--- src/rtl/alu_issue_pkg.sv ---
// Shared types for the execute-stage operand issuer: ALU op codes, operand sources,
// opcode constants and the registered issue entry.
package alu_issue_pkg;

   localparam int XLEN = 64;

   typedef enum logic [4:0] {
      ALU_ADD, ALU_SUB, ALU_SLL, ALU_SLT, ALU_SLTU, ALU_XOR, ALU_SRL, ALU_SRA,
      ALU_OR, ALU_AND, ALU_ADDW, ALU_SUBW, ALU_SLLW, ALU_SRLW, ALU_SRAW,
      ALU_LUI, ALU_AUIPC
   } alu_op_enum;

   typedef enum logic [1:0] {SRC_A_RS1, SRC_A_PC, SRC_A_ZERO} alu_src_a_enum;
   typedef enum logic [1:0] {SRC_B_RS2, SRC_B_IMM_I, SRC_B_SHAMT, SRC_B_IMM_U} alu_src_b_enum;

   localparam logic [6:0] OPC_OP      = 7'b0110011;
   localparam logic [6:0] OPC_OP32    = 7'b0111011;
   localparam logic [6:0] OPC_OPIMM   = 7'b0010011;
   localparam logic [6:0] OPC_OPIMM32 = 7'b0011011;
   localparam logic [6:0] OPC_LUI     = 7'b0110111;
   localparam logic [6:0] OPC_AUIPC   = 7'b0010111;

   typedef struct packed {
      logic [XLEN-1:0] alu_a;
      logic [XLEN-1:0] alu_b;
      alu_op_enum      alu_op;
      logic [4:0]      rd;
      logic            rd_we;
      logic            illegal;
   } issue_t;

   localparam issue_t ISSUE_RST = '{alu_a: '0, alu_b: '0, alu_op: ALU_ADD,
                                    rd: 5'd0, rd_we: 1'b0, illegal: 1'b0};

   function automatic logic [XLEN-1:0] sext12(input logic [11:0] imm12);
      return {{(XLEN-12){imm12[11]}}, imm12};
   endfunction

endpackage

--- src/rtl/alu_issue_if.sv ---
// Issue channel: upstream valid/ready entry (inst + operands) and the ALU-side entry.
interface alu_issue_if
   import alu_issue_pkg::*;
();
   logic            flush;
   logic            in_valid;
   logic            in_ready;
   logic [31:0]     inst;
   logic [XLEN-1:0] pc;
   logic [XLEN-1:0] rs1_data;
   logic [XLEN-1:0] rs2_data;
   logic            out_valid;
   logic            out_ready;
   logic [XLEN-1:0] alu_a;
   logic [XLEN-1:0] alu_b;
   alu_op_enum      alu_op;
   logic [4:0]      rd;
   logic            rd_we;
   logic            illegal;

   modport master (
      output flush, in_valid, inst, pc, rs1_data, rs2_data, out_ready,
      input  in_ready, out_valid, alu_a, alu_b, alu_op, rd, rd_we, illegal
   );

   modport slave (
      input  flush, in_valid, inst, pc, rs1_data, rs2_data, out_ready,
      output in_ready, out_valid, alu_a, alu_b, alu_op, rd, rd_we, illegal
   );
endinterface

--- src/rtl/alu_issue_decode.sv ---
// Combinational integer decode: inst -> ALU op, operand sources, formatted immediate.
// Unsupported encodings become an ADD of zero/zero with illegal set and no writeback.
module alu_decode
   import alu_issue_pkg::*;
(
   input  logic [31:0]     inst,
   output alu_op_enum      alu_op,
   output alu_src_a_enum   src_a,
   output alu_src_b_enum   src_b,
   output logic [XLEN-1:0] imm,
   output logic            rd_we,
   output logic            illegal
);
   logic [2:0] f3;
   logic [6:0] f7;
   logic       alt;
   logic       bad;
   logic       unused_rs1;

   assign f3         = inst[14:12];
   assign f7         = inst[31:25];
   assign alt        = (f7 == 7'b0100000);
   assign unused_rs1 = ^inst[19:15];

   always_comb begin
      alu_op = ALU_ADD;
      src_a  = SRC_A_RS1;
      src_b  = SRC_B_RS2;
      imm    = sext12(inst[31:20]);
      bad    = 1'b0;
      case (inst[6:0])
         OPC_OP: begin
            bad = !(f7 == 7'd0 || (alt && (f3 == 3'b000 || f3 == 3'b101)));
            case (f3)
               3'b000:  alu_op = alt ? ALU_SUB : ALU_ADD;
               3'b001:  alu_op = ALU_SLL;
               3'b010:  alu_op = ALU_SLT;
               3'b011:  alu_op = ALU_SLTU;
               3'b100:  alu_op = ALU_XOR;
               3'b101:  alu_op = alt ? ALU_SRA : ALU_SRL;
               3'b110:  alu_op = ALU_OR;
               default: alu_op = ALU_AND;
            endcase
         end
         OPC_OP32: begin
            case (f3)
               3'b000:  alu_op = alt ? ALU_SUBW : ALU_ADDW;
               3'b001:  alu_op = ALU_SLLW;
               3'b101:  alu_op = alt ? ALU_SRAW : ALU_SRLW;
               default: bad = 1'b1;
            endcase
            if (!(f7 == 7'd0 || (alt && f3 != 3'b001))) bad = 1'b1;
         end
         OPC_OPIMM: begin
            src_b = SRC_B_IMM_I;
            case (f3)
               3'b000:  alu_op = ALU_ADD;
               3'b010:  alu_op = ALU_SLT;
               3'b011:  alu_op = ALU_SLTU;
               3'b100:  alu_op = ALU_XOR;
               3'b110:  alu_op = ALU_OR;
               3'b001: begin
                  alu_op = ALU_SLL;
                  src_b  = SRC_B_SHAMT;
                  imm    = {58'd0, inst[25:20]};
               end
               3'b101: begin
                  alu_op = inst[30] ? ALU_SRA : ALU_SRL;
                  src_b  = SRC_B_SHAMT;
                  imm    = {58'd0, inst[25:20]};
               end
               default: alu_op = ALU_AND;
            endcase
         end
         OPC_OPIMM32: begin
            src_b = SRC_B_IMM_I;
            case (f3)
               3'b000: alu_op = ALU_ADDW;
               3'b001: begin
                  alu_op = ALU_SLLW;
                  src_b  = SRC_B_SHAMT;
                  imm    = {59'd0, inst[24:20]};
                  bad    = (f7 != 7'd0);
               end
               3'b101: begin
                  alu_op = inst[30] ? ALU_SRAW : ALU_SRLW;
                  src_b  = SRC_B_SHAMT;
                  imm    = {59'd0, inst[24:20]};
                  bad    = !(f7 == 7'd0 || alt);
               end
               default: bad = 1'b1;
            endcase
         end
         // U-type field sits at the top of b; the ALU picks the slice it needs.
         OPC_LUI: begin
            alu_op = ALU_LUI;
            src_a  = SRC_A_ZERO;
            src_b  = SRC_B_IMM_U;
            imm    = {inst[31:12], 44'd0};
         end
         OPC_AUIPC: begin
            alu_op = ALU_AUIPC;
            src_a  = SRC_A_PC;
            src_b  = SRC_B_IMM_U;
            imm    = {inst[31:12], 44'd0};
         end
         default: bad = 1'b1;
      endcase
      if (bad) begin
         alu_op = ALU_ADD;
         src_a  = SRC_A_ZERO;
         src_b  = SRC_B_IMM_I;
         imm    = '0;
      end
   end

   assign illegal = bad;
   assign rd_we   = !bad && (inst[11:7] != 5'd0);

endmodule

--- src/rtl/alu_issue.sv ---
// Operand issuer: decode + operand mux into a 1-cycle registered ALU slot; flush drops all.
// ALU_ISSUE_SKID_EN: two-entry skid with registered in_ready; otherwise one register, comb in_ready.
module alu_issue
   import alu_issue_pkg::*;
(
   input logic        clk,
   input logic        rst,
   alu_issue_if.slave bus
);
   alu_op_enum      dec_op;
   alu_src_a_enum   dec_src_a;
   alu_src_b_enum   dec_src_b;
   logic [XLEN-1:0] dec_imm;
   logic            dec_rd_we;
   logic            dec_illegal;
   issue_t          in_ent;
   issue_t          main_q;
   logic            main_vld;
   logic            in_fire;

   alu_decode u_decode (
      .inst    (bus.inst),
      .alu_op  (dec_op),
      .src_a   (dec_src_a),
      .src_b   (dec_src_b),
      .imm     (dec_imm),
      .rd_we   (dec_rd_we),
      .illegal (dec_illegal)
   );

   always_comb begin
      in_ent = ISSUE_RST;
      case (dec_src_a)
         SRC_A_PC:   in_ent.alu_a = bus.pc;
         SRC_A_ZERO: in_ent.alu_a = '0;
         default:    in_ent.alu_a = bus.rs1_data;
      endcase
      in_ent.alu_b   = (dec_src_b == SRC_B_RS2) ? bus.rs2_data : dec_imm;
      in_ent.alu_op  = dec_op;
      in_ent.rd      = bus.inst[11:7];
      in_ent.rd_we   = dec_rd_we;
      in_ent.illegal = dec_illegal;
   end

   assign in_fire = bus.in_valid && bus.in_ready && !bus.flush;

`ifdef ALU_ISSUE_SKID_EN
   issue_t skid_q;
   logic   skid_vld;

   // in_ready comes straight from a flop so out_ready never reaches it.
   assign bus.in_ready = !skid_vld;

   always_ff @(posedge clk) begin
      if (rst) begin
         main_vld <= 1'b0;
         skid_vld <= 1'b0;
         main_q   <= ISSUE_RST;
         skid_q   <= ISSUE_RST;
      end else if (bus.flush) begin
         main_vld <= 1'b0;
         skid_vld <= 1'b0;
      end else if (!main_vld || bus.out_ready) begin
         if (skid_vld) begin
            main_q   <= skid_q;
            main_vld <= 1'b1;
            skid_vld <= 1'b0;
         end else begin
            main_vld <= in_fire;
            if (in_fire) main_q <= in_ent;
         end
      end else if (in_fire) begin
         skid_q   <= in_ent;
         skid_vld <= 1'b1;
      end
   end
`else
   assign bus.in_ready = !main_vld || bus.out_ready;

   always_ff @(posedge clk) begin
      if (rst) begin
         main_vld <= 1'b0;
         main_q   <= ISSUE_RST;
      end else if (bus.flush) begin
         main_vld <= 1'b0;
      end else if (bus.in_ready) begin
         main_vld <= in_fire;
         if (in_fire) main_q <= in_ent;
      end
   end
`endif

   assign bus.out_valid = main_vld;
   assign bus.alu_a     = main_q.alu_a;
   assign bus.alu_b     = main_q.alu_b;
   assign bus.alu_op    = main_q.alu_op;
   assign bus.rd        = main_q.rd;
   assign bus.rd_we     = main_q.rd_we;
   assign bus.illegal   = main_q.illegal;

endmodule

--- src/flat_wrapper.sv ---
// flat-port wrapper written by rule: the top's interface ports become plain ports
module alu_issue_flat import alu_issue_pkg::*;
  (clk, rst, bus_flush, bus_in_valid, bus_inst, bus_pc, bus_rs1_data, bus_rs2_data, bus_out_ready, bus_in_ready, bus_out_valid, bus_alu_a, bus_alu_b, bus_alu_op, bus_rd, bus_rd_we, bus_illegal);
  alu_issue_if bus_i ();
  input logic clk;
  input logic rst;
  input wire logic [$bits(bus_i.flush)-1:0] bus_flush;
  input wire logic [$bits(bus_i.in_valid)-1:0] bus_in_valid;
  input wire logic [$bits(bus_i.inst)-1:0] bus_inst;
  input wire logic [$bits(bus_i.pc)-1:0] bus_pc;
  input wire logic [$bits(bus_i.rs1_data)-1:0] bus_rs1_data;
  input wire logic [$bits(bus_i.rs2_data)-1:0] bus_rs2_data;
  input wire logic [$bits(bus_i.out_ready)-1:0] bus_out_ready;
  output wire logic [$bits(bus_i.in_ready)-1:0] bus_in_ready;
  output wire logic [$bits(bus_i.out_valid)-1:0] bus_out_valid;
  output wire logic [$bits(bus_i.alu_a)-1:0] bus_alu_a;
  output wire logic [$bits(bus_i.alu_b)-1:0] bus_alu_b;
  output wire logic [$bits(bus_i.alu_op)-1:0] bus_alu_op;
  output wire logic [$bits(bus_i.rd)-1:0] bus_rd;
  output wire logic [$bits(bus_i.rd_we)-1:0] bus_rd_we;
  output wire logic [$bits(bus_i.illegal)-1:0] bus_illegal;
  assign bus_i.flush = bus_flush;
  assign bus_i.in_valid = bus_in_valid;
  assign bus_i.inst = bus_inst;
  assign bus_i.pc = bus_pc;
  assign bus_i.rs1_data = bus_rs1_data;
  assign bus_i.rs2_data = bus_rs2_data;
  assign bus_i.out_ready = bus_out_ready;
  assign bus_in_ready = bus_i.in_ready;
  assign bus_out_valid = bus_i.out_valid;
  assign bus_alu_a = bus_i.alu_a;
  assign bus_alu_b = bus_i.alu_b;
  assign bus_alu_op = bus_i.alu_op;
  assign bus_rd = bus_i.rd;
  assign bus_rd_we = bus_i.rd_we;
  assign bus_illegal = bus_i.illegal;
  alu_issue u_core (.clk(clk), .rst(rst), .bus(bus_i));
endmodule
--- config.mk ---
export PLATFORM = ihp-sg13g2
export DESIGN_NAME = alu_issue_flat
export DESIGN_NICKNAME = d
export VERILOG_FILES = /design/src/rtl/alu_issue_pkg.sv /design/src/rtl/alu_issue_if.sv /design/src/rtl/alu_issue_decode.sv /design/src/rtl/alu_issue.sv /design/src/flat_wrapper.sv
export SDC_FILE = /design/constraint.sdc
export NUM_CORES = 1
export LEC_CHECK = 0
export BUFFER_PORTS_ARGS = -buffer_cell sg13g2_buf_4
export CAP_MARGIN = 20
export CORE_UTILIZATION = 48
export CTS_CLUSTER_DIAMETER = 100
export CTS_CLUSTER_SIZE = 8
export DETAILED_ROUTE_END_ITERATION = 8
export GPL_TIMING_DRIVEN = 0
export PLACE_DENSITY = 0.85
export SLEW_MARGIN = 20
export SYNTH_ARGS = -nofsm -noshare
export SYNTH_HDL_FRONTEND = slang
export SYNTH_SLANG_ARGS = --single-unit
--- constraint.sdc ---
create_clock -name clk -period 1.8 [get_ports clk]
set_clock_uncertainty 0.15 [all_clocks]
set_input_delay 0.09 -clock clk [delete_from_list [all_inputs] [get_ports clk]]
set_output_delay 0.09 -clock clk [all_outputs]
set_load 0.02 [all_outputs]
==> metrics.log, run 1 <==
INFO  metric floorplan.die.width = around 200 um
INFO  metric stop_stage = global routing
INFO  metric synth_area_leaders = sg13g2_dfrbpq_1 (54%), sg13g2_a221oi_1 (7.8%), sg13g2_a22oi_1 (7.3%)
INFO  metric clock_path_buffers = 3
INFO  metric synth.cells.most_frequent = sg13g2_dfrbpq_1 (141), sg13g2_a22oi_1 (87), sg13g2_a21oi_1 (83)
INFO  metric grt_antenna_before_repair = 0
INFO  metric crit_endpoint = u_core.bus.alu_b[39]$_SDFFE_PP0P_/D
INFO  metric rows = 42
INFO  metric synth_flop_cell = sg13g2_dfrbpq_1
INFO  metric chipHeight = 198.7 um
INFO  metric tritoncts.num_buffers = 49
INFO  metric cts_setup_buffers = 0
INFO  metric synth_area = about 13000 sq um
INFO  metric synth.lib_cells_used.distinct = 33
INFO  metric ctsHtreeMaxLevel = 5
INFO  metric synth-seq-cells = 141
INFO  metric synth_top_cell_area_share = a little over half
INFO  metric yosysSeqAreaShare = between 50% and 60%
INFO  metric yosysMostFrequentCell = sg13g2_dfrbpq_1
INFO  metric synthesis.instances = about 750
INFO  metric run_status = stopped before the end
INFO  metric largest_net_degree_at_the_start_of_global_routing = 17
INFO  metric cts.sinks = between 100 and 150
INFO  metric error_that_stopped_the_run = [ERROR DPL-0033] detailed placement checks failed during check placement.
INFO  metric dp.final_hpwl = roughly 38 mm
INFO  metric replace_congestion = 0.6232
INFO  metric clock_tree.root_cell = sg13g2_buf_8
INFO  metric boundaryPins = roughly 370
INFO  metric port_buffers = between 300 and 400
INFO  metric yosysWarningCount = 1
INFO  metric place_area = 19750 sq um
INFO  metric synth_area_per_cell = roughly 17 sq um
INFO  metric initial_utilization = between 40 and 50%
INFO  metric library_cell_occupying_the_most_area_in_the_post_synthesis_netlist = sg13g2_dfrbpq_1
INFO  metric worstEndpointType = sequential cell input
## what timing repair did
action	in CTS
gates resized for setup	24
hold endpoints to repair	137
setup endpoints to repair	115
pin swaps	1
hold buffers	227
## stage by stage
stage          utilization [%]  worst slack (ps)  hold slack (ps)  setup TNS (ps)  std cells
4_1_cts                  96.92             1.652            31.55               0       1621
3_3_place_gp             74.00            -70.96            85.40           -1154       1252
2_1_floorplan                -             274.7           -1.280               0        887
3_5_place_dp             76.24            -473.1            90.14          -38810       1332
## cells by family after synthesis
logic type,after synthesis,share of synthesized area (%)
muxes,1,0.1411
other,1,0.05646
and+or+nand+nor,229,15.84
AOI/OAI and AO/OA,248,21.71
buffers and inverters,125,8.299
DFF,141,53.73
xor gates and xnor gates,2,0.2258
==> run 2: changes to the inputs <==
CORE_UTILIZATION = 40   (was 48)
CTS_CLUSTER_DIAMETER = not set   (was 100)
CTS_CLUSTER_SIZE = not set   (was 8)
PLACE_DENSITY = not set   (was 0.85)
PLACE_DENSITY_LB_ADDON = 0.15   (was not set)
==> metrics.log, run 2 <==
INFO  metric run_status = complete, but fails checks
INFO  metric violated_checks = max-fanout violations
INFO  metric antenna_cells = 0
INFO  metric critical_path.reg2reg.startpoint = u_core.bus.out_valid
INFO  metric finalSetupViolations = 0
INFO  metric core-area = approximately 32000 sq um
INFO  metric boundaryPins = between 300 and 400
INFO  metric timing.slew.headroom = 85.31%
INFO  metric synth_flop_cell = sg13g2_dfrbpq_1
INFO  metric cellLeakagePower = between 700 and 800 nW
INFO  metric final_cell_mix = sg13g2_buf_4 (376), sg13g2_dlygate4sd3_1 (226), sg13g2_dfrbpq_1 (141), sg13g2_tiehi (141), sg13g2_buf_1 (108)
INFO  metric comb_power_share = ~13%
INFO  metric fanout_violations = 1
INFO  metric global_route.usage.total = 15.40%
INFO  metric vias = 9865
INFO  metric cts.sinks = around 140
INFO  metric chipHeight = ~210 um
INFO  metric synth.cells.most_frequent = sg13g2_dfrbpq_1 (141), sg13g2_a22oi_1 (87), sg13g2_a21oi_1 (83)
INFO  metric crit_path_start_kind = input pin
INFO  metric min_period = approximately 1700 ps
INFO  metric synthesis.instances = 747
INFO  metric peak_vdd_ir = roughly 5600 uV
INFO  metric ctsHtreeMaxLevel = 5
INFO  metric synth_area_per_cell = around 17 sq um
INFO  metric worstReg2RegEnd = u_core.bus.alu_a[53]
INFO  metric yosysMostFrequentCell = sg13g2_dfrbpq_1
INFO  metric post-route-period-util = around 96%
INFO  metric cts.reportedPaths.clkPinSlew = 30 ps
INFO  metric rows = 47
INFO  metric tritoncts.num_buffers = between 40 and 50
INFO  metric ant_nets = 0
INFO  metric net-switching-power = between 0.0015 and 0.002 W
INFO  metric drt_pre_antenna_iters = 4
INFO  metric sw_frac_of_total = 18.20%
INFO  metric clk_latency = about 370 ps
INFO  metric layout-area-overhead-vs-synth = 96.43%
INFO  metric detail_route.wirelength = roughly 54 mm
INFO  metric worst-slew-pin-transition = around 370 ps
INFO  metric worst_r2r_setup_slack = approximately 100 ps
INFO  metric timing.hold.worst.start = bus_inst[5]
INFO  metric synth.lib_cells_used.distinct = 33
INFO  metric timing_worst_setup_path_type = input pin to flip-flop
INFO  metric cell_int_power = ~0.0077 W
INFO  metric replace_congestion = between 0.6 and 0.7
INFO  metric dieArea = approximately 46000 sq um
INFO  metric postLayoutSetupSlackWorst = approximately 72 ps
INFO  metric synth_area_leaders = sg13g2_dfrbpq_1 (54%), sg13g2_a221oi_1 (7.8%), sg13g2_a22oi_1 (7.3%)
INFO  metric dp.cells = ~1300
INFO  metric drt-initial-drc-count = approximately 690
INFO  metric power.clock.fraction = between 40% and 50%
INFO  metric slew_violations = 0
INFO  metric grt_antenna_before_repair = 0
INFO  metric initial_utilization = 40.53%
INFO  metric min_delay_path_depth = 4
INFO  metric grt_pass1_vias = 9828
INFO  metric non_filler_cells_in_the_finished_layout = 1626
INFO  metric vias_per_cell = 6.067
INFO  metric nWellTaps = 0
INFO  metric filler_cell_count = about 1100
INFO  metric floorplan.die.width = between 200 and 250 um
INFO  metric remaining_drc_errors = 0
INFO  metric pre_cts_slack = -528.4 ps
INFO  metric synth_area = approximately 13000 sq um
INFO  metric wl_per_cell = between 30 and 40 um
INFO  metric grt_pass1_wl = 78.31 mm
INFO  metric nets = approximately 1800
INFO  metric synth-seq-cells = roughly 140
INFO  metric clock_path_buffers = 3
INFO  metric fmax = slightly below 0.6 GHz
INFO  metric whs_endpoint = u_core.bus.alu_op[1]
INFO  metric clock_tree.root_cell = sg13g2_buf_8
INFO  metric port_buffers = approximately 370
INFO  metric max-cap-violations = 0
INFO  metric largest_net_degree_at_the_start_of_global_routing = 17
INFO  metric cts_tree = built
INFO  metric critical_path.max_fanout = 8
INFO  metric yosysWarningCount = 1
INFO  metric library_cell_occupying_the_most_area_in_the_post_synthesis_netlist = sg13g2_dfrbpq_1
INFO  metric drive_gt1_share = a little under a third
INFO  metric powerDensity = 373.5 nW/um^2
INFO  metric sequentialPowerShare = 46.6%
INFO  metric hold_path_class = input pin to flip-flop
INFO  metric finalHoldViolCount = 0
INFO  metric yosysSeqAreaShare = between 50% and 60%
INFO  metric end_kind = flip-flop
INFO  metric layout_commonest_cell = sg13g2_buf_4
INFO  metric grt-ovfl-total = 0
INFO  metric critical_path_required = roughly 1900 ps
INFO  metric worstRegToRegCells = 11
INFO  metric crit_arrival = 1820 ps
INFO  metric synth_top_cell_area_share = between 50% and 60%
INFO  metric dp.final_hpwl = between 30 and 40 mm
[run 2: routing by layer]
| metal | GRT usage (%) | wire length (um) | up-vias |
|---|---|---|---|
| Metal5 | 0 | 2 | - |
| Metal4 | 2.564 | 4979 | 2 |
| Metal3 | 22.24 | 22500 | 604 |
| Metal2 | 38.77 | 26720 | 4733 |
| Metal1 | - | - | 4526 |
[run 2: layout make-up]
cell class	count	area, sq um	area share [%]
timing repair buffer	677	9747	38.59
inverter	33	179.6	0.7112
clock inverter	13	70.76	0.2802
tie	141	1023	4.051
multi-input combinational	480	4917	19.47
sequential	141	6907	27.35
clock buffer	49	1504	5.955
buffer	92	909.0	3.599
[run 2: critical path, cell delays in order]
cell	delay [ps]
sg13g2_buf_1	70
sg13g2_buf_1	190
sg13g2_nor2b_1	150
sg13g2_nor3_1	60
sg13g2_a221oi_1	230
sg13g2_a221oi_1	150
sg13g2_buf_2	130
sg13g2_buf_8	80
sg13g2_buf_2	140
sg13g2_buf_8	110
sg13g2_buf_2	120
sg13g2_a221oi_1	220
sg13g2_nor3_1	80
[run 2: what timing repair did]
| action | in CTS | in global routing |
|---|---|---|
| hold endpoints to repair | 137 | 0 |
| pin swaps | 1 | 3 |
| setup buffers | 2 | 4 |
| hold buffers | 227 | 0 |
| resized for setup | 17 | 39 |
| endpoints found under the setup margin | 130 | 107 |
[run 2: stage by stage]
stage          total power, W  hold WS, ps  utilization, %  setup TNS [ps]  cell area (sq um)
6_report             0.009434        24.79           79.62               0              25260
3_3_place_gp         0.005179        83.66           60.44           -6001              19170
4_1_cts              0.009372       0.7131           79.12               0              25100
2_1_floorplan        0.004714       -1.280               -               0              13870
5_1_grt              0.009675        31.00           79.62          -12.95              25260
3_5_place_dp         0.005226        84.08           62.27          -43300              19750
[run 2: worst max path at each step]
stage,start,endpoint,slack [ps],cells past startpoint
final,bus_inst[30],u_core.bus.alu_b[26],70,13
after global routing,bus_inst[12],u_core.bus.alu_b[26],-10,14
after CTS,bus_inst[12],u_core.bus.alu_b[60],0.2,14
after detailed placement,bus_inst[31],u_core.bus.alu_b[18],-530,12
after global placement,u_core.bus.out_valid,u_core.bus.alu_b[4],-150,9
after floorplan,u_core.bus.out_valid,u_core.bus.alu_b[0],270,9
[run 2: kinds of logic after synthesis]
logic type	share of synthesized area (%)
flops	53.73
xor+xnor	0.2258
mux	0.1411
buf+inv	8.299
other cells	0.05646
compound gates	21.71
simple gates	15.84
[run 2: power groups by stage]
stage          Clock (W)  Combinational [W]  Sequential (W)
6_report         0.00385            0.00119         0.00439
5_1_grt          0.00402            0.00126         0.00439
4_1_cts          0.00385            0.00113         0.00439
3_5_place_dp           0           0.000803         0.00442
3_3_place_gp           0           0.000760         0.00442
2_1_floorplan          0           0.000247         0.00447
Note: power is estimated with default switching activity, not from simulation.
==> run 3: changes to the inputs <==
CELL_PAD_IN_SITES_DETAIL_PLACEMENT = 0   (was not set)
CELL_PAD_IN_SITES_GLOBAL_PLACEMENT = 1   (was not set)
CORE_UTILIZATION = 37   (was 40)
==> metrics.log, run 3 (synthesis gave the netlist of run 2 again) <==
INFO  metric run_status = complete, but fails checks
INFO  metric violated_checks = max-fanout violations
INFO  metric place_area = between 15000 and 20000 sq um
INFO  metric antenna_cells = 0
INFO  metric cts.reportedPaths.clkPinSlew = roughly 30 ps
INFO  metric total_non_filler_cell_area_in_the_finished_layout = 25260 sq um
INFO  metric comb_power_share = between 10% and 20%
INFO  metric grt_pass1_wl = a little under 80 mm
INFO  metric vias = 9355
INFO  metric grt_pass1_vias = roughly 9800
INFO  metric port_buffers = 365
INFO  metric dp.final_hpwl = around 37 mm
INFO  metric clock_path_buffers = 3
INFO  metric wl_metal3 = 23.86 mm
INFO  metric ant_nets = 0
INFO  metric peak_vdd_ir = between 5000 and 6000 uV
INFO  metric fanout_violations = 1
INFO  metric critical_path_required = 1880 ps
INFO  metric boundaryPins = between 300 and 400
INFO  metric grt_antenna_before_repair = 0
INFO  metric non_filler_cells_in_the_finished_layout = between 1500 and 2000
INFO  metric route.metal4.wl = 2.316 mm
INFO  metric net-switching-power = between 0.0015 and 0.002 W
INFO  metric multiInputGateArea = roughly 4900 sq um
INFO  metric finalHoldViolCount = 0
INFO  metric global_route.usage.total = around 14%
INFO  metric pre_cts_slack = -561.9 ps
INFO  metric dieArea = ~49000 sq um
INFO  metric postLayoutSetupSlackWorst = 71.66 ps
INFO  metric final_cell_mix = sg13g2_buf_4 (374), sg13g2_dlygate4sd3_1 (226), sg13g2_dfrbpq_1 (141), sg13g2_tiehi (141), sg13g2_buf_1 (118)
INFO  metric drive_gt1_share = between 20% and 30%
INFO  metric min_period = ~1700 ps
INFO  metric end_kind = flip-flop
INFO  metric crit_path_start_kind = input pin
INFO  metric clk_latency = around 360 ps
INFO  metric powerDensity = between 300 and 400 nW/um^2
INFO  metric ctsHtreeMaxLevel = 5
INFO  metric filler_cell_count = 1332
INFO  metric crit_arrival = roughly 1800 ps
INFO  metric timing.slew.headroom = between 80% and 90%
INFO  metric initial_utilization = a little under two fifths
INFO  metric core-area = approximately 34000 sq um
INFO  metric vias_per_cell = ~5.8
INFO  metric layout_commonest_cell = sg13g2_buf_4
INFO  metric wl_per_cell = 32.75 um
INFO  metric timing_worst_setup_path_type = input pin to flip-flop
INFO  metric cellLeakagePower = 820.7 nW
INFO  metric cell_int_power = ~0.0077 W
INFO  metric dp.cells = roughly 1300
INFO  metric rows = 48
INFO  metric drt-metal2-wl = roughly 27 mm
INFO  metric fmax = 0.5786 GHz
INFO  metric sequentialPowerShare = 46.5%
INFO  metric nWellTaps = 0
INFO  metric sw_frac_of_total = a little under a fifth
INFO  metric slew_violations = 0
INFO  metric cts.sinks = 141
INFO  metric ff_latch_area = 6907 sq um
INFO  metric layout-area-overhead-vs-synth = 96.43%
INFO  metric replace_congestion = roughly 0.61
INFO  metric grt-ovfl-total = 0
INFO  metric detail_route.wirelength = approximately 53 mm
INFO  metric chipHeight = between 200 and 250 um
INFO  metric power.clock.fraction = about two fifths
INFO  metric cts_tree = built
INFO  metric remaining_drc_errors = 0
INFO  metric critical_path.max_fanout = 8
INFO  metric floorplan.die.width = between 200 and 250 um
INFO  metric drt-initial-drc-count = around 630
INFO  metric hold_path_class = input pin to flip-flop
INFO  metric tritoncts.num_buffers = 49
INFO  metric worst_hold_slack = a little under 20 ps
INFO  metric nets = approximately 1800
INFO  metric max-cap-violations = 0
INFO  metric drt_pre_antenna_iters = 5
INFO  metric clock_tree.root_cell = sg13g2_buf_8
INFO  metric worst-slew-pin-transition = ~330 ps
INFO  metric post-route-period-util = between 90% and 100%
INFO  metric finalSetupViolations = 0
INFO  metric largest_net_degree_at_the_start_of_global_routing = 17
## run 3: layout make-up
cell class              instances  area share [%]
repair buffers                678           38.70
flip-flops and latches        141           27.35
multi-input cells             480           19.41
clock buffers                  49           5.955
tie cells                     141           4.051
plain buffers                  91           3.541
inverters                      33          0.7112
clock inverters                13          0.2802
## run 3: layer usage
metal	vias to the layer above	global-route usage [%]	part of all wire, %
Metal2	4464	34.65	51
Metal4	8	0.5911	4.3
Metal5	-	0	0.11
Metal1	4516	-	-
Metal3	367	22.61	45
## run 3: final timing paths
path / start / endpoint / slack (ps) / cells past startpoint
setup / recovery: bus_inst[31] / u_core.bus.alu_b[17] / 70 / 14
hold reg to reg: u_core.bus.rd[1] / u_core.bus.rd[1] / 150 / 2
hold / removal: bus_inst[30] / u_core.bus.alu_b[62] / 20 / 4
setup reg to reg: u_core.bus.out_valid / u_core.bus.alu_a[24] / 90 / 10
## run 3: worst max-delay path, cell delays in order
cell and delay (ps):
sg13g2_buf_4 70, sg13g2_or4_1 210, sg13g2_nor3_2 120, sg13g2_buf_8 110, sg13g2_buf_1 80, sg13g2_nand2_1 70, sg13g2_a221oi_1 140, sg13g2_buf_2 130
sg13g2_buf_8 80, sg13g2_buf_2 150, sg13g2_buf_8 110, sg13g2_buf_1 180, sg13g2_a221oi_1 150, sg13g2_nor3_1 120
## run 3: power by group through the flow
stage | Clock [W] | Combinational [W] | Sequential, W
floorplan | 0 | 0.000247 | 0.00447
global placement | 0 | 0.000768 | 0.00442
detailed placement | 0 | 0.000805 | 0.00442
CTS | 0.00386 | 0.00114 | 0.00439
global route | 0.00403 | 0.00126 | 0.00439
finish | 0.00386 | 0.00119 | 0.00439
## run 3: through the flow
step	total power, W	setup TNS, ps	util [%]
floorplan	0.004714	0	-
global placement	0.005187	-10860	56.89
detailed placement	0.005228	-42760	58.61
CTS	0.009391	0	74.50
global route	0.009679	-369.2	74.94
finish	0.009444	0	74.94
## run 3: timing repair
action / CTS / global route
hold buffers: 226 / 0
setup buffers: 2 / 5
gates cloned: 0 / 0
endpoints found under the hold margin: 137 / 0
resized for setup: 20 / 27
pin swaps: 1 / 3
setup endpoints to repair: 119 / 85
==> run 4: changes to the inputs <==
ABC_AREA = 1   (was not set)
==> metrics.log, run 4 <==
INFO  metric crit_path_start_kind = flip-flop
INFO  metric run_status = complete, but fails checks
INFO  metric critical_path_required = around 1900 ps
INFO  metric synth.lib_cells_used.distinct = 25
INFO  metric vias_per_cell = ~5.4
INFO  metric synth_area_leaders = sg13g2_dfrbpq_1 (51%), sg13g2_a21oi_1 (6.7%), sg13g2_nor2_1 (6.6%)
INFO  metric filler_cell_count = roughly 1600
INFO  metric synth_flop_cell = sg13g2_dfrbpq_1
INFO  metric clock_path_buffers = 3
INFO  metric antenna_cells = 0
INFO  metric post-route-period-util = roughly 95%
INFO  metric postLayoutSetupSlackWorst = about 96 ps
INFO  metric port_buffers = between 300 and 400
INFO  metric fanout_violations = 1
INFO  metric finalSetupViolations = 0
INFO  metric synth_top_cell_area_share = about half
INFO  metric grt_pass1_vias = 10023
INFO  metric dp.final_hpwl = around 39 mm
INFO  metric critPathMostFrequentCell = sg13g2_buf_2
INFO  metric worstRegToRegCells = 11
INFO  metric critPathBufInv = 6
INFO  metric timing_worst_setup_path_type = flip-flop to flip-flop
INFO  metric drt-initial-drc-count = about 600
INFO  metric clock_tree.root_cell = sg13g2_buf_8
INFO  metric remaining_drc_errors = 0
INFO  metric detail_route.wirelength = 53.47 mm
INFO  metric fmax = about 0.59 GHz
INFO  metric min_period = between 1500 and 2000 ps
INFO  metric cts.sinks = around 140
INFO  metric ant_nets = 0
INFO  metric synth_area_per_cell = roughly 15 sq um
INFO  metric multiInputGateArea = 5558 sq um
INFO  metric min_delay_path_depth = 7
INFO  metric drive_gt1_share = 28.94%
INFO  metric grt_pass1_wl = 78.15 mm
INFO  metric powerDensity = 365.4 nW/um^2
INFO  metric pre_cts_slack = -496.5 ps
INFO  metric critical_path.max_fanout = 8
INFO  metric chipHeight = about 230 um
INFO  metric floorplan.die.width = 226.3 um
INFO  metric cellLeakagePower = about 920 nW
INFO  metric nWellTaps = 0
INFO  metric ff_latch_area = 6907 sq um
INFO  metric grt-ovfl-total = 0
INFO  metric final_cell_mix = sg13g2_buf_4 (375), sg13g2_dlygate4sd3_1 (232), sg13g2_dfrbpq_1 (141), sg13g2_tiehi (141), sg13g2_nor2_1 (122)
INFO  metric core-area = 36110 sq um
INFO  metric critical_path.top_delay_family = buffers and inverters
INFO  metric wl_per_cell = a little over 30 um
INFO  metric cts_tree = built
INFO  metric crit_arrival = between 1500 and 2000 ps
INFO  metric library_cell_occupying_the_most_area_in_the_post_synthesis_netlist = sg13g2_dfrbpq_1
INFO  metric layout_commonest_cell = sg13g2_buf_4
INFO  metric drt_pre_antenna_iters = 5
INFO  metric yosysSeqAreaShare = about half
INFO  metric layout-area-overhead-vs-synth = 91.67%
INFO  metric non_filler_cells_in_the_finished_layout = ~1800
INFO  metric critical_path_cell_sequence = nor2b_2 > nor3_2 > buf_2 > buf_8 > nand2_1 > inv_2 > buf_4 > buf_1 > buf_2 > a22oi_1 > a21oi_1
INFO  metric ctsHtreeMaxLevel = 5
INFO  metric synth.cells.most_frequent = sg13g2_dfrbpq_1 (141), sg13g2_nor2_1 (123), sg13g2_a21oi_1 (100)
INFO  metric yosysWarningCount = 1
INFO  metric dp.cells = 1465
INFO  metric violated_checks = max-fanout violations
INFO  metric cts.reportedPaths.clkPinSlew = around 30 ps
INFO  metric vias = 9603
INFO  metric rows = 50
INFO  metric synth-seq-cells = ~140
INFO  metric synth_area = approximately 14000 sq um
INFO  metric initial_utilization = a little under two fifths
INFO  metric path_depth = 11
INFO  metric dieArea = between 50000 and 60000 sq um
INFO  metric timing.slew.headroom = around 90%
INFO  metric max-cap-violations = 0
INFO  metric hold_path_class = input pin to flip-flop
INFO  metric boundaryPins = approximately 370
INFO  metric worst-slew-pin-transition = ~260 ps
INFO  metric critPathSlowestCell = sg13g2_dfrbpq_1
INFO  metric largest_net_degree_at_the_start_of_global_routing = 17
INFO  metric tritoncts.num_buffers = ~50
INFO  metric slew_violations = 0
INFO  metric cp_slowest_stage_delay = approximately 180 ps
INFO  metric peak_vdd_ir = around 11000 uV
INFO  metric finalHoldViolCount = 0
INFO  metric yosysMostFrequentCell = sg13g2_dfrbpq_1
INFO  metric replace_congestion = between 0.5 and 0.6
INFO  metric synthesis.instances = between 800 and 900
INFO  metric grt_antenna_before_repair = 0
INFO  metric end_kind = flip-flop
INFO  metric nets = around 2000
INFO  metric grt_setup_unrepaired = false
INFO  metric global_route.usage.total = roughly 14%
INFO  metric clk_latency = ~370 ps
[run 4: area by class of cell]
cell class              count  share of cell area [%]
plain buffers              77                   3.236
clock buffers              49                   5.794
clock inverters            13                  0.2726
inverters                  48                   1.055
multi-input cells         619                   21.41
flip-flops and latches    141                   26.61
tie cells                 141                   3.942
repair buffers            678                   37.69
[run 4: final timing paths]
kind	startpoint	to	slack (ps)
max	u_core.bus.out_valid	u_core.bus.alu_a[25]	100
max reg2reg	u_core.bus.out_valid	u_core.bus.alu_a[25]	100
min reg2reg	u_core.bus.alu_op[2]	u_core.bus.alu_op[2]	160
min	bus_inst[5]	u_core.bus.alu_op[0]	20
[run 4: what timing repair did]
item                       4_1_cts  5_1_grt
resized for setup               22       24
setup buffers                    4        3
pin swaps                        2        3
setup endpoints to repair      133      113
hold buffers                   232        0
hold endpoints to repair       136        0
[run 4: metal layers]
| layer | vias to the layer above | wire length [um] | part of all wire [%] | GRT usage, % |
|---|---|---|---|---|
| Metal5 | - | 38 | 0.071 | 0 |
| Metal2 | 4503 | 27640 | 52 | 34.47 |
| Metal4 | 8 | 2213 | 4.1 | 0.5037 |
| Metal3 | 339 | 23580 | 44 | 20.87 |
| Metal1 | 4753 | - | - | - |
[run 4: stage by stage]
stage | hold slack (ps) | utilization (%) | total power (W) | TNS [ps] | cell area [sq um]
floorplan | -1.280 | - | 0.004765 | 0 | 14560
global placement | 77.44 | 55.04 | 0.005253 | -2085 | 19870
CTS | 18.25 | 71.60 | 0.009465 | 0 | 25850
finish | 21.72 | 71.90 | 0.009486 | 0 | 25960
detailed placement | 79.61 | 56.51 | 0.005297 | -46360 | 20400
global route | 49.01 | 71.90 | 0.009745 | 0 | 25960
[run 4: power by group]
part / switching [W] / total, W / internal [W]
clock: 0.00121 / 0.00387 / 0.00266
sequential: 0.0000396 / 0.00441 / 0.00437
combinational: 0.000484 / 0.00121 / 0.000724
[run 4: logic make-up (layout without fill, tap and decap cells)]
logic type                count (synthesis)  count (layout)  synth area share (%)
AOI/OAI and AO/OA                       225             225                 15.95
xor gates and xnor gates                  1               1                0.1072
buffers and inverters                   125             865                 8.119
DFF                                     141             141                 51.01
other                                     1             141               0.05359
and+or+nand+nor                         393             393                 24.76
[run 4: worst min-delay path: cells and delay by family]
kind,cells,cell delay [ps]
and+or+nand+nor,4,240
buffers and inverters,2,110
AOI/OAI and AO/OA,1,60
